===== config.mk =====
export PLATFORM = ihp-sg13g2
export DESIGN_NAME = vga_timing_generator
export DESIGN_NICKNAME = d
export VERILOG_FILES = /design/src/rtl/vga_timing_generator_pkg.sv /design/src/rtl/sync_delay.sv /design/src/rtl/vga_timing_generator.sv
export SDC_FILE = /design/constraint.sdc
export NUM_CORES = 1
export LEC_CHECK = 0
export BUFFER_PORTS_ARGS = -buffer_cell sg13g2_buf_2
export CORE_ASPECT_RATIO = 1.5
export CORE_MARGIN = 20
export CORE_UTILIZATION = 50
export DETAILED_ROUTE_END_ITERATION = 16
export GPL_TIMING_DRIVEN = 0
export PLACE_DENSITY = 0.77
export SKIP_CTS_REPAIR_TIMING = 1
export SYNTH_ARGS = -nofsm -noshare
export SYNTH_HDL_FRONTEND = slang
export SYNTH_SLANG_ARGS = --single-unit
export TNS_END_PERCENT = 20

===== constraint.sdc =====
create_clock -name CLOCK_25 -period 0.96 [get_ports CLOCK_25]
set_input_delay 0.192 -clock CLOCK_25 [delete_from_list [all_inputs] [get_ports CLOCK_25]]
set_output_delay 0.192 -clock CLOCK_25 [all_outputs]
set_load 0.02 [all_outputs]

===== src/rtl/vga_timing_generator_pkg.sv =====
// Shared constants and payload types for the 640x480@60 VGA timing generator.
// Default geometry is 640x480 @ 60 Hz from a 25 MHz pixel clock.
package vga_timing_generator_pkg;

  localparam int unsigned FRAME_WIDTH  = 640;
  localparam int unsigned FRAME_HEIGHT = 480;
  localparam int unsigned H_FP_DEF     = 16;
  localparam int unsigned H_SYNC_DEF   = 96;
  localparam int unsigned H_BP_DEF     = 48;
  localparam int unsigned V_FP_DEF     = 10;
  localparam int unsigned V_SYNC_DEF   = 2;
  localparam int unsigned V_BP_DEF     = 33;

  localparam int unsigned H_TOTAL      = FRAME_WIDTH + H_FP_DEF + H_SYNC_DEF + H_BP_DEF;
  localparam int unsigned V_TOTAL      = FRAME_HEIGHT + V_FP_DEF + V_SYNC_DEF + V_BP_DEF;
  localparam int unsigned HSYNC_START  = FRAME_WIDTH + H_FP_DEF;
  localparam int unsigned HSYNC_END    = HSYNC_START + H_SYNC_DEF - 1;
  localparam int unsigned VSYNC_START  = FRAME_HEIGHT + V_FP_DEF;
  localparam int unsigned VSYNC_END    = VSYNC_START + V_SYNC_DEF - 1;

  localparam int unsigned CNT_W              = 10;
  localparam int unsigned COORD_W            = 12;
  localparam int unsigned RGB_W              = 3;
  localparam int unsigned MAX_COLOR_LATENCY  = 4;

  // Per-pixel control bits that travel alongside the colour pipeline.
  typedef struct packed {
    logic active;
    logic hs;
    logic vs;
  } align_t;

endpackage


===== src/rtl/sync_delay.sv =====
// DEPTH x WIDTH shift register with async active-low reset; wire-through at DEPTH=0.
module sync_delay #(
  parameter int unsigned DEPTH = 1,
  parameter int unsigned WIDTH = 3
) (
  input  logic             clk,
  input  logic             rst_n,
  input  logic [WIDTH-1:0] d_i,
  output logic [WIDTH-1:0] q_o
);

  if (DEPTH == 0) begin : g_pass
    logic unused_clk_rst;
    assign unused_clk_rst = clk ^ rst_n;
    assign q_o = d_i;
  end else begin : g_shift
    logic [DEPTH-1:0][WIDTH-1:0] sr_q;

    always_ff @(posedge clk or negedge rst_n) begin
      if (!rst_n) begin
        sr_q <= '0;
      end else begin
        sr_q[0] <= d_i;
        for (int i = 1; i < int'(DEPTH); i++) begin
          sr_q[i] <= sr_q[i-1];
        end
      end
    end

    assign q_o = sr_q[DEPTH-1];
  end

endmodule


===== src/rtl/vga_timing_generator.sv =====
// VGA raster timing: counters, coordinate presentation, colour-aligned sync/blank and frame tick.
module vga_timing_generator
  import vga_timing_generator_pkg::*;
#(
  parameter int unsigned H_ACTIVE        = FRAME_WIDTH,
  parameter int unsigned H_FP            = H_FP_DEF,
  parameter int unsigned H_SYNC          = H_SYNC_DEF,
  parameter int unsigned H_BP            = H_BP_DEF,
  parameter int unsigned V_ACTIVE        = FRAME_HEIGHT,
  parameter int unsigned V_FP            = V_FP_DEF,
  parameter int unsigned V_SYNC          = V_SYNC_DEF,
  parameter int unsigned V_BP            = V_BP_DEF,
  parameter int unsigned COLOR_LATENCY   = 1,
  parameter bit          SYNC_ACTIVE_LOW = 1'b1
) (
  input  logic               CLOCK_25,
  input  logic               RESET_N,
  output logic [COORD_W-1:0] x,
  output logic [COORD_W-1:0] y,
  output logic               active,
  input  logic [RGB_W-1:0]   color,
  output logic [RGB_W-1:0]   vga_rgb,
  output logic               vga_hsync,
  output logic               vga_vsync,
  output logic               frame_tick
);

  localparam int unsigned HT       = H_ACTIVE + H_FP + H_SYNC + H_BP;
  localparam int unsigned VT       = V_ACTIVE + V_FP + V_SYNC + V_BP;
  localparam int unsigned HS_START = H_ACTIVE + H_FP;
  localparam int unsigned HS_END   = HS_START + H_SYNC - 1;
  localparam int unsigned VS_START = V_ACTIVE + V_FP;
  localparam int unsigned VS_END   = VS_START + V_SYNC - 1;
  localparam logic        SYNC_IDLE = SYNC_ACTIVE_LOW;

  if (COLOR_LATENCY > MAX_COLOR_LATENCY) begin : g_bad_latency
    $error("vga_timing_generator: COLOR_LATENCY must be 0..4");
  end

  logic [CNT_W-1:0]   h_cnt_q, h_cnt_d;
  logic [CNT_W-1:0]   v_cnt_q, v_cnt_d;
  logic [COORD_W-1:0] x_q, x_d;
  logic [COORD_W-1:0] y_q, y_d;
  logic               tick_q, tick_d;
  align_t             p_q, p_d;
  align_t             dly;
  logic [RGB_W-1:0]   rgb_q;
  logic               hs_q, vs_q;
  logic               h_act, v_act;

  // Counter advance and stage-P decode from the current counter values.
  always_comb begin
    h_cnt_d = h_cnt_q + CNT_W'(1);
    v_cnt_d = v_cnt_q;
    if (h_cnt_q == CNT_W'(HT - 1)) begin
      h_cnt_d = '0;
      v_cnt_d = (v_cnt_q == CNT_W'(VT - 1)) ? '0 : v_cnt_q + CNT_W'(1);
    end

    h_act    = h_cnt_q < CNT_W'(H_ACTIVE);
    v_act    = v_cnt_q < CNT_W'(V_ACTIVE);
    x_d      = h_act ? COORD_W'(h_cnt_q) + COORD_W'(1) : '0;
    y_d      = v_act ? COORD_W'(v_cnt_q) + COORD_W'(1) : '0;
    tick_d   = (h_cnt_q == '0) && (v_cnt_q == CNT_W'(V_ACTIVE));
    p_d.active = h_act && v_act;
    p_d.hs   = (h_cnt_q >= CNT_W'(HS_START)) && (h_cnt_q <= CNT_W'(HS_END));
    p_d.vs   = (v_cnt_q >= CNT_W'(VS_START)) && (v_cnt_q <= CNT_W'(VS_END));
  end

  always_ff @(posedge CLOCK_25 or negedge RESET_N) begin
    if (!RESET_N) begin
      h_cnt_q <= '0;
      v_cnt_q <= '0;
      x_q     <= '0;
      y_q     <= '0;
      tick_q  <= 1'b0;
      p_q     <= '0;
    end else begin
      h_cnt_q <= h_cnt_d;
      v_cnt_q <= v_cnt_d;
      x_q     <= x_d;
      y_q     <= y_d;
      tick_q  <= tick_d;
      p_q     <= p_d;
    end
  end

  sync_delay #(
    .DEPTH (COLOR_LATENCY),
    .WIDTH ($bits(align_t))
  ) u_sync_delay (
    .clk   (CLOCK_25),
    .rst_n (RESET_N),
    .d_i   (p_q),
    .q_o   (dly)
  );

  // Output register: colour is gated by the blank flag aligned to it.
  always_ff @(posedge CLOCK_25 or negedge RESET_N) begin
    if (!RESET_N) begin
      rgb_q <= '0;
      hs_q  <= SYNC_IDLE;
      vs_q  <= SYNC_IDLE;
    end else begin
      rgb_q <= dly.active ? color : '0;
      hs_q  <= dly.hs ^ SYNC_IDLE;
      vs_q  <= dly.vs ^ SYNC_IDLE;
    end
  end

  assign x          = x_q;
  assign y          = y_q;
  assign active     = p_q.active;
  assign frame_tick = tick_q;
  assign vga_rgb    = rgb_q;
  assign vga_hsync  = hs_q;
  assign vga_vsync  = vs_q;

endmodule


# ---- Word level (Yosys, flattened, before mapping)
# Cells that the tools add are included.
dict set report word_totals {
  ram_bits 0
  memories 0
  word_cells 37
  romBits 0
  latchBits 0
  ff_bits 54
  out_inout_bits 31
  input_bits 5
}
dict set report op_classes {
  magnitude_cmp 6
  n_addsub 4
  shifts 0
  n_div 0
  n_mux 5
  bitwise_logic 2
  eq_ne 3
  n_mul 0
  n_reduce_logical 5
}
# operator count
set op_table {}
lappend op_table {{10-bit by 1-bit adder with 11-bit output (second input constant)} 2}
lappend op_table {{11-bit 2-to-1 mux} 2}
lappend op_table {{10-bit by 1-bit adder with 10-bit output (second input constant)} 2}
lappend op_table {{10-bit equality test (second input constant)} 2}
lappend op_table {{10-bit 2-to-1 mux} 2}
lappend op_table {{10-bit by 9-bit equality test with 1-bit output (second input constant)} 1}
lappend op_table {{10-bit >= comparator (second input constant)} 1}
lappend op_table {{10-bit by 9-bit >= comparator with 1-bit output (second input constant)} 1}
lappend op_table {{10-bit <= comparator (second input constant)} 1}
lappend op_table {{10-bit by 9-bit <= comparator with 1-bit output (second input constant)} 1}
lappend op_table {{10-bit zero test} 1}
lappend op_table {{10-bit less-than comparator (second input constant)} 1}
lappend op_table {{10-bit by 9-bit less-than comparator with 1-bit output (second input constant)} 1}
lappend op_table {{1-bit logical AND} 4}
lappend op_table {{3-bit 2-to-1 mux} 1}
lappend op_table {{1-bit NOT} 2}

# ---- Depth between registers and ports, before layout
# Gate-level depths: netlist of the first run.
dict set report logic_depth {
  depth_word 2
  ltp_mapped 6
  depth_no_buf 4
}

# ---- By module
# Synthesis of the first run repeated with hierarchy kept, for this count alone.
dict set report hier_totals {
  hier_cells 188
  area_unflattened_um2 4000.8
}
# mod n_inst area_each_um2 cells_each
set modules_own_cells {}
lappend modules_own_cells {vga_timing_generator 1 3853.8 185}
lappend modules_own_cells {sync_delay 1 147.0 3}

# ---- Worst setup path after synthesis of the first run
# OpenSTA, ideal clock, no wires.
dict set report synth_path {
  kind {register -> register}
  start {register h_cnt_q[0]}
  end {register v_cnt_q[8]}
  period_less_slack_ns 1.020
  path_buffers 2
  path_stages_with_launch 7
  setup_ns 0.123
  t_arrival_ns 0.897
  required_ns 0.837
  slack_ns -0.060
  path_cell_list {dfrbpq_1 -> and4_1 -> buf_8 -> and4_1 -> buf_8 -> nand3_1 -> xnor2_1}
}
dict set report synth_via {
  elab_chain_len 1
}
# item line_no
set synth_lines {}
lappend synth_lines {{start, declared} vga_timing_generator.sv:40} ;# logic [CNT_W-1:0] h_cnt_q, h_cnt_d;
lappend synth_lines {{start signal, assigned} vga_timing_generator.sv:79} ;# h_cnt_q <= h_cnt_d;
lappend synth_lines {{10-bit equality test} vga_timing_generator.sv:55} ;# if (h_cnt_q == CNT_W'(HT - 1)) begin
lappend synth_lines {{end signal, assigned} vga_timing_generator.sv:80} ;# v_cnt_q <= v_cnt_d;
lappend synth_lines {{end, declared} vga_timing_generator.sv:41} ;# logic [CNT_W-1:0] v_cnt_q, v_cnt_d;
# No other way between the ends.
# A chain may end at the register's enable or synchronous reset.

# ---- Worst setup path in the final report of the first run
dict set report layout_path {
  start {register h_cnt_q[5]}
  end {register v_cnt_q[8]}
}
# Same word-level chain as after synthesis.

==> results of run 1 <==
==> worst register-to-register path, delay by kind of cell, from the launching register on <==
| family | cells | stage delay, ns |
|---|---|---|
| xor gates and xnor gates | 1 | 0.10 |
| buffers and inverters | 2 | 0.17 |
| DFF | 1 | 0.21 |
| and+or+nand+nor | 3 | 0.43 |
==> sequential cells by signal, indices dropped and copies added (netlist names) <==
name              count
h_cnt_q              10
v_cnt_q              10
x                    10
y                     9
u_sync_delay.q_o      3
vga_rgb               3
p_q                   2
active                1
frame_tick            1
vga_hsync             1
vga_vsync             1
==> through the flow <==
stage / hold slack, ns / setup WS, ns / power [W]
2_1_floorplan: 0.184 / -0.0143 / 0.00287
3_3_place_gp: 0.184 / -0.0804 / 0.00291
3_5_place_dp: 0.185 / -0.225 / 0.00292
4_1_cts: 0.0961 / -0.248 / 0.00371
5_1_grt: 0.0800 / -0.160 / 0.00378
6_report: 0.109 / -0.0828 / 0.00368
==> layer usage <==
layer | up-vias | wire, um | GRT usage
Metal5 | - | 0 | 0
Metal4 | 0 | 133 | 0
Metal3 | 38 | 2250 | 0.0630
Metal2 | 612 | 3540 | 0.149
Metal1 | 816 | - | -
==> layout make-up <==
cell class	count	area, sq um
Sequential cell	51	2520
Clock buffer	9	131
Buffer	13	174
Multi-Input combinational cell	117	1210
Clock inverter	5	27.2
Tie cell	5	36.3
Inverter	8	43.5
Timing Repair Buffer	57	577
Fill cell	393	2950
==> kinds of logic (layout without fill, tap and decap cells) <==
kind of cell    Yosys count  in the layout  synth area share
other cells               1              5           0.00183
flops                    51             51             0.629
xor+xnor                 19             19            0.0695
buf+inv                  24             92            0.0690
simple gates             81             81             0.188
compound gates           17             17            0.0425
==> power groups by stage <==
stage | clock, W | combinational, W | sequential, W
finish | 0.000798 | 0.0000625 | 0.00282
global route | 0.000899 | 0.0000687 | 0.00281
CTS | 0.000830 | 0.0000623 | 0.00282
detailed placement | 0 | 0.0000620 | 0.00285
global placement | 0 | 0.0000528 | 0.00285
floorplan | 0 | 0.0000140 | 0.00286
==> worst paths after layout <==
path                            slack [ns]                  end  cells after the start  startpoint
worst min register to register        0.20  u_sync_delay.q_o[0]                      0      p_q[0]
min in group asynchronous             0.28                 y[8]                      2     RESET_N
max in group asynchronous             0.16                 y[5]                      4     RESET_N
worst max register to register       -0.08           v_cnt_q[8]                      6  h_cnt_q[5]
worst max-delay path                 -0.08           v_cnt_q[8]                      6  h_cnt_q[5]
worst min-delay path                  0.11           vga_rgb[0]                      2    color[0]
==> cells in the mapped netlist, types with 2 or more instances <==
| cell | count |
|---|---|
| a21o_1 | 2 |
| a21oi_1 | 7 |
| and2_1 | 18 |
| and3_1 | 2 |
| and4_1 | 3 |
| buf_1 | 7 |
| buf_4 | 2 |
| buf_8 | 6 |
| dfrbpq_1 | 51 |
| inv_1 | 8 |
| nand2_1 | 13 |
| nand3_1 | 8 |
| nand4_1 | 8 |
| nor2_1 | 14 |
| nor2b_1 | 3 |
| nor4_1 | 6 |
| o21ai_1 | 6 |
| or2_1 | 3 |
| xnor2_1 | 12 |
| xor2_1 | 7 |
==> out/metrics.cfg, run 1 <==
[synth]
synth_top_area_cell=dfrbpq_1
yosys_warnings=1
avgSynthCellArea_sq_um=20.6
ys_types=27
synth-seq-area-share=0.629
yosys-top-cells-area=dfrbpq_1 (63%), xnor2_1 (4.4%), and2_1 (4.1%), buf_8 (3.6%), nor2_1 (2.6%)
ys_ff_latch=51
synthFlopType=dfrbpq_1
synthesis.area_sq_um=3970
syn_inst=193
synthDominantCellAreaShare=0.629

[die]
top_level_ports=36
taps=0
start_util=0.518
core_sq_um=7670
num_rows=28
dieArea_sq_um=16800
die_h_um=149
fp.dieW_um=113

[place]
dp.cells=242
place.gp.congestion=0.463
port_buffers=30
placed_cell_area_sq_um=4390
hpwlAfterDp_um=4280

[route]
drc=0
via_per_inst=5.53
vias=1466
detail_route.wl_per_cell_um=22.4
drt.antenna.violating_nets=0
drtIter0Drc=103
dr.pass1.iters=4
detail_route.wirelength_um=5930

[sta]
skew_ns=0.00992
tightest_slew_ns=0.242
period_needed_ns=1.04
setup_ws_ns=-0.0828
hold_violations=0
fmax_ghz=0.959
rsz0062_at_grt=true
drv_fanout=0
setup_tns_ns=-0.494
max-slew-margin-rel=0.903
min_period_over_period=1.09
finalSetupViolations=14
slew_violations=0

[setup_path]
critPathCaptureType=register
worstPathArrival_ns=1.16
cp_data_required_time_ns=1.08
slowest_stage=dfrbpq_2
critical_path_buf_inv_count=2
start_kind=register
critPathMaxFanout=8
path_cells=buf_16 > nor3_2 > and4_1 > buf_8 > nand3_1 > xnor2_1
cpPeakStageDelay_ns=0.21
worstSetupPathType=reg2reg
critPathTopFamily=simple AND/OR/NAND/NOR gates

[clock_network]
ctsHtreeMaxLevel=3
clk_pin_slew_ns=0.05
cts_tree=done
numCtsBuffers=9
clockBufferDepth=2
root_buffer=buf_4
numClockSinks=51
insertion_delay_ns=0.23

[pwr]
ir_drop_mv=3.44
pwr-share-comb=0.017
p_per_area_nw_per_um2=779
p_leak_nw=213
power.switching_w=0.000483
p_clk_frac=0.217
p_seq_frac=0.766
switching_share=0.131
internal_power_w=0.00320

[cells_and_area]
mostFrequentLayoutCells=dfrbpq_1 (40), buf_2 (31), buf_1 (28)
final_common_cell=dfrbpq_1
design_area_sq_um=4720
final_cells=265
final_util=0.615
syn2layout_area_growth_pct=18.9
antenna_cells=0
num-nets-final=267
layout-drive-gt1-share=0.268

[status]
violations=negative setup slack
status=complete, but fails checks

[worst_hold_path]
hold_class=in2reg

[global_route]
grt_max_degree=9
grt_usage=0.0501
grt_overflow=0
antenna_found_initial=0
grt_pass1_vias=1412
grt_pass1_wl_um=8990

[flow_run]
cap_violations=0

Power figures use the tool's default switching activity.
==> inputs of run 2 (changes only) <==
--- a/config.mk
+++ b/config.mk
@@ -12,7 +12,6 @@
 export DETAILED_ROUTE_END_ITERATION = 16
 export GPL_TIMING_DRIVEN = 0
 export PLACE_DENSITY = 0.77
-export SKIP_CTS_REPAIR_TIMING = 1
 export SYNTH_ARGS = -nofsm -noshare
 export SYNTH_HDL_FRONTEND = slang
 export SYNTH_SLANG_ARGS = --single-unit
==> out/metrics.cfg, run 2 (synthesized netlist as in run 1, its figures left out) <==
[route]
drt.antenna.violating_nets=0  ; unchanged
drtIter0Drc=122  ; was 103
detail_route.wl_per_cell_um=23.5  ; was 22.4 um
detail_route.wirelength_um=6360  ; was 5930 um
dr.pass1.iters=4  ; unchanged
drc=0  ; unchanged
vias=1561  ; was 1466
via_per_inst=5.76  ; was 5.53

[sta]
drv_fanout=0  ; unchanged
tightest_slew_ns=0.245  ; was 0.242 ns
finalSetupViolations=8  ; was 14
max-slew-margin-rel=0.902  ; was 0.903
setup_ws_ns=-0.0586  ; was -0.0828 ns
hold_violations=0  ; unchanged
period_needed_ns=1.02  ; was 1.04 ns
slew_violations=0  ; unchanged
skew_ns=0.00967  ; was 0.00992 ns
fmax_ghz=0.982  ; was 0.959 GHz
min_period_over_period=1.06  ; was 1.09
setup_tns_ns=-0.136  ; was -0.494 ns
rsz0062_at_grt=true  ; unchanged

[clock_network]
cts_hold_buf=0
clockBufferDepth=2  ; unchanged
root_buffer=buf_4  ; unchanged
ctsHtreeMaxLevel=3  ; unchanged
clk_pin_slew_ns=0.05  ; about the same
cts_tree=done  ; unchanged
numClockSinks=51  ; unchanged
numCtsBuffers=9  ; unchanged
insertion_delay_ns=0.24  ; was 0.23 ns

[die]
num_rows=28  ; unchanged
die_h_um=149  ; unchanged
top_level_ports=36  ; unchanged
taps=0  ; unchanged
core_sq_um=7670  ; unchanged
dieArea_sq_um=16800  ; unchanged
fp.dieW_um=113  ; unchanged
start_util=0.518  ; unchanged

[place]
hpwlAfterDp_um=4280  ; unchanged
port_buffers=30  ; unchanged
dp_slack_ns=-0.225  ; unchanged
place.gp.congestion=0.463  ; unchanged

[status]
violations=negative setup slack  ; unchanged
status=complete, but fails checks  ; unchanged

[cells_and_area]
fillers=396  ; was 393
layout-drive-gt1-share=0.277  ; was 0.268
final_common_cell=dfrbpq_1  ; unchanged
final_util=0.614  ; was 0.615
mostFrequentLayoutCells=dfrbpq_1 (39), buf_2 (35), buf_1 (32)  ; was dfrbpq_1 (40), buf_2 (31), buf_1 (28)
syn2layout_area_growth_pct=18.6  ; was 18.9%
num-nets-final=273  ; was 267
antenna_cells=0  ; unchanged

[global_route]
grt_usage=0.0527  ; was 0.0501
antenna_found_initial=0  ; unchanged
grt_max_degree=9  ; unchanged
grt_pass1_vias=1462  ; was 1412
grt_overflow=0  ; unchanged
grt_pass1_wl_um=9450  ; was 8990 um

[setup_path]
cp_data_required_time_ns=1.07  ; was 1.08 ns
start_kind=register  ; unchanged
r2r_start=h_cnt_q[7]  ; was h_cnt_q[5]
worstPathArrival_ns=1.13  ; was 1.16 ns
reg2reg_depth=7  ; was 6
worstSetupPathType=reg2reg  ; unchanged
crit_path_start=h_cnt_q[7]  ; was h_cnt_q[5]
critPathMaxFanout=5  ; was 8
critPathCaptureType=register  ; unchanged

[pwr]
p_leak_nw=212  ; was 213 nW
p_per_area_nw_per_um2=784  ; was 779 nW/um^2
ir_drop_mv=4.25  ; was 3.44 mV

[worst_hold_path]
hold_class=in2reg  ; unchanged
min_from=color[0]  ; unchanged
holdPathStages=2  ; unchanged

[flow_run]
cap_violations=0  ; unchanged

[run 2: layout make-up]
class | count | area, sq um | area share
timing repair buffer | 64 | 575 | 0.122
inverter | 8 | 43.5 | 0.00925
clock inverter | 5 | 27.2 | 0.00578
tie | 5 | 36.3 | 0.00771
sequential | 51 | 2520 | 0.535
buffer | 12 | 160 | 0.0339
clock buffer | 9 | 131 | 0.0278
multi-input combinational | 117 | 1210 | 0.258
[run 2: final timing paths]
path | end | slack, ns
setup / recovery | x[8] | -0.06
min in group asynchronous | y[8] | 0.27
max in group asynchronous | frame_tick | 0.16
hold / removal | vga_rgb[0] | 0.11
hold reg to reg | u_sync_delay.q_o[0] | 0.20
setup reg to reg | x[8] | -0.06
[run 2: worst max-delay path, cell delays in order (launching register included)]
cell and delay, ns:
dfrbpq_2 0.20, buf_8 0.07, buf_1 0.07, buf_1 0.07, and3_2 0.17, nand3_1 0.10
xnor2_1 0.13, nor2_1 0.08
[run 2: timing repair]
item / in CTS / in global routing
hold endpoints to repair: 0 / 0
endpoints found under the setup margin: 35 / 28
gates resized for setup: 23 / 13
pin swaps: 11 / 9
setup buffers: 12 / 9
[run 2: per-layer routing]
| layer | routed length (um) | share of wire | track usage |
|---|---|---|---|
| Metal2 | 3690 | 0.58 | 0.157 |
| Metal3 | 2320 | 0.37 | 0.0660 |
| Metal4 | 345 | 0.054 | 0 |
| Metal5 | 0 | 0 | 0 |
[run 2: power by group]
group / switching [W] / internal, W
Combinational: 0.0000451 / 0.0000174
Sequential: 0.000000908 / 0.00282
Clock: 0.000448 / 0.000361
[run 2: per-stage QoR]
step	hold WS, ns	total power, W	instances	cell area [sq um]
floorplan	0.184	0.00287	197	4000
global placement	0.184	0.00291	227	4280
detailed placement	0.185	0.00292	242	4390
CTS	0.0961	0.00371	265	4660
global route	0.0803	0.00378	271	4710
finish	0.107	0.00369	271	4710
==> inputs of run 3 (changes only) <==
--- a/config.mk
+++ b/config.mk
@@ -11,7 +11,9 @@
 export CORE_UTILIZATION = 50
 export DETAILED_ROUTE_END_ITERATION = 16
 export GPL_TIMING_DRIVEN = 0
-export PLACE_DENSITY = 0.77
+export PLACE_DENSITY = 0.85
+export RECOVER_POWER = 50
+export SLEW_MARGIN = 20
 export SYNTH_ARGS = -nofsm -noshare
 export SYNTH_HDL_FRONTEND = slang
 export SYNTH_SLANG_ARGS = --single-unit
==> out/metrics.cfg, run 3 (synthesized netlist as in run 1, its figures left out) <==
[die]
dieArea_sq_um=16800  ; unchanged
start_util=0.518  ; unchanged
core_sq_um=7670  ; unchanged
top_level_ports=36  ; unchanged
taps=0  ; unchanged
num_rows=28  ; unchanged
fp.dieW_um=113  ; unchanged
die_h_um=149  ; unchanged

[setup_path]
critPathCaptureType=register  ; unchanged
slowest_stage=dfrbpq_2  ; unchanged
path_cells=buf_8 > nor3_2 > nand4_1 > buf_4 > o21ai_1 > a21o_1  ; was buf_8 > buf_1 > buf_1 > and3_2 > nand3_1 > xnor2_1 > nor2_1
critPathTopFamily=simple AND/OR/NAND/NOR gates  ; unchanged
worstPathArrival_ns=1.11  ; was 1.13 ns
cp_data_required_time_ns=1.07  ; about the same
critPathMaxFanout=6  ; was 5
path_depth=6  ; was 7
worstSetupPathType=reg2reg  ; unchanged
critical_path_buf_inv_count=2  ; was 3
cpPeakStageDelay_ns=0.20  ; about the same
start_kind=register  ; unchanged
reg2reg_depth=6  ; was 7

[route]
metal3_length_um=2250  ; was 2320 um
vias=1590  ; was 1561
via_per_inst=5.78  ; was 5.76
drt-metal2-wl_um=3830  ; was 3690 um
drc=0  ; unchanged
detail_route.wl_per_cell_um=23.0  ; was 23.5 um
drt.antenna.violating_nets=0  ; unchanged
dr.pass1.iters=4  ; unchanged
wl_metal4_um=250  ; was 345 um
drtIter0Drc=159  ; was 122
detail_route.wirelength_um=6330  ; was 6360 um

[global_route]
grt_usage=0.0527  ; unchanged
antenna_found_initial=0  ; unchanged
grt_pass1_vias=1496  ; was 1462
grt_max_degree=9  ; unchanged
grt_overflow=0  ; unchanged
grt_pass1_wl_um=9470  ; was 9450 um

[clock_network]
clk_pin_slew_ns=0.05  ; about the same
root_buffer=buf_4  ; unchanged
ctsHtreeMaxLevel=3  ; unchanged
insertion_delay_ns=0.23  ; was 0.24 ns
cts_tree=done  ; unchanged
cts_hold_buf=0  ; unchanged
clockBufferDepth=2  ; unchanged
numCtsBuffers=9  ; unchanged
numClockSinks=51  ; unchanged

[cells_and_area]
fillers=360  ; was 396
design_area_sq_um=4750  ; was 4710 sq um
mostFrequentLayoutCells=buf_1 (39), dfrbpq_1 (39), buf_2 (30)  ; was dfrbpq_1 (39), buf_2 (35), buf_1 (32)
syn2layout_area_growth_pct=19.7  ; was 18.6%
antenna_cells=0  ; unchanged
layout-drive-gt1-share=0.265  ; was 0.277
num-nets-final=275  ; was 273

[pwr]
ir_drop_mv=4.01  ; was 4.25 mV
total_power_w=0.00372  ; was 0.00369 W
p_leak_nw=216  ; was 212 nW
p_per_area_nw_per_um2=782  ; was 784 nW/um^2

[sta]
hold_violations=0  ; unchanged
rsz0062_at_grt=true  ; unchanged
skew_ns=0.00724  ; was 0.00967 ns
slew_violations=0  ; unchanged
finalSetupViolations=8  ; unchanged
min_period_over_period=1.04  ; was 1.06
setup_ws_ns=-0.0413  ; was -0.0586 ns
drv_fanout=0  ; unchanged
period_needed_ns=1.00  ; was 1.02 ns
tightest_slew_ns=0.237  ; was 0.245 ns
fmax_ghz=0.999  ; was 0.982 GHz
max-slew-margin-rel=0.905  ; was 0.902

[place]
dp_slack_ns=-0.210  ; was -0.225 ns
port_buffers=30  ; unchanged
place.gp.congestion=0.460  ; was 0.463
placed_cell_area_sq_um=4390  ; about the same
hpwlAfterDp_um=4370  ; was 4280 um

[worst_hold_path]
holdPathStages=2  ; unchanged
hold_class=in2reg  ; unchanged

[status]
violations=negative setup slack  ; unchanged
status=complete, but fails checks  ; unchanged

[flow_run]
cap_violations=0  ; unchanged

[run 3: area by class of cell]
class | instances | area [sq um] | area share
Buffer | 12 | 151 | 0.0317
Clock buffer | 11 | 145 | 0.0305
Clock inverter | 5 | 27.2 | 0.00573
Inverter | 8 | 43.5 | 0.00916
Multi-Input combinational cell | 117 | 1230 | 0.258
Sequential cell | 51 | 2520 | 0.530
Tie cell | 5 | 36.3 | 0.00763
Timing Repair Buffer | 66 | 604 | 0.127
[run 3: final timing paths]
path,slack (ns),to,start
hold reg to reg,0.20,u_sync_delay.q_o[1],p_q[1]
min in group asynchronous,0.41,y[3],RESET_N
max in group asynchronous,0.20,x[8],RESET_N
setup reg to reg,-0.04,v_cnt_q[3],h_cnt_q[5]
hold / removal,0.12,vga_rgb[0],color[0]
setup / recovery,-0.04,v_cnt_q[3],h_cnt_q[5]
[run 3: layer usage]
layer | vias to the layer above | part of all wire | track usage
Metal1 | 830 | - | -
Metal2 | 709 | 0.61 | 0.154
Metal3 | 51 | 0.36 | 0.0654
Metal4 | 0 | 0.040 | 0.00407
Metal5 | - | 0 | 0
[run 3: report_power, final]
| part | internal [W] | switching [W] | total [W] |
|---|---|---|---|
| sequential | 0.00282 | 0.000000794 | 0.00282 |
| combinational | 0.0000175 | 0.0000444 | 0.0000620 |
| clock | 0.000385 | 0.000455 | 0.000840 |
| total | 0.00322 | 0.000501 | 0.00372 |
[run 3: through the flow]
stage | setup TNS, ns | hold WS [ns] | utilization | cells
floorplan | -0.0164 | 0.184 | - | 197
global placement | -3.06 | 0.185 | 0.557 | 227
detailed placement | -3.95 | 0.187 | 0.573 | 243
CTS | -0.161 | 0.100 | 0.606 | 266
global route | -0.662 | 0.0870 | 0.620 | 275
finish | -0.173 | 0.116 | 0.620 | 275
[run 3: what timing repair did]
item / 4_1_cts / 5_1_grt
setup endpoints to repair: 34 / 32
gates resized for setup: 26 / 11
pin swaps: 13 / 13
setup buffers: 11 / 9
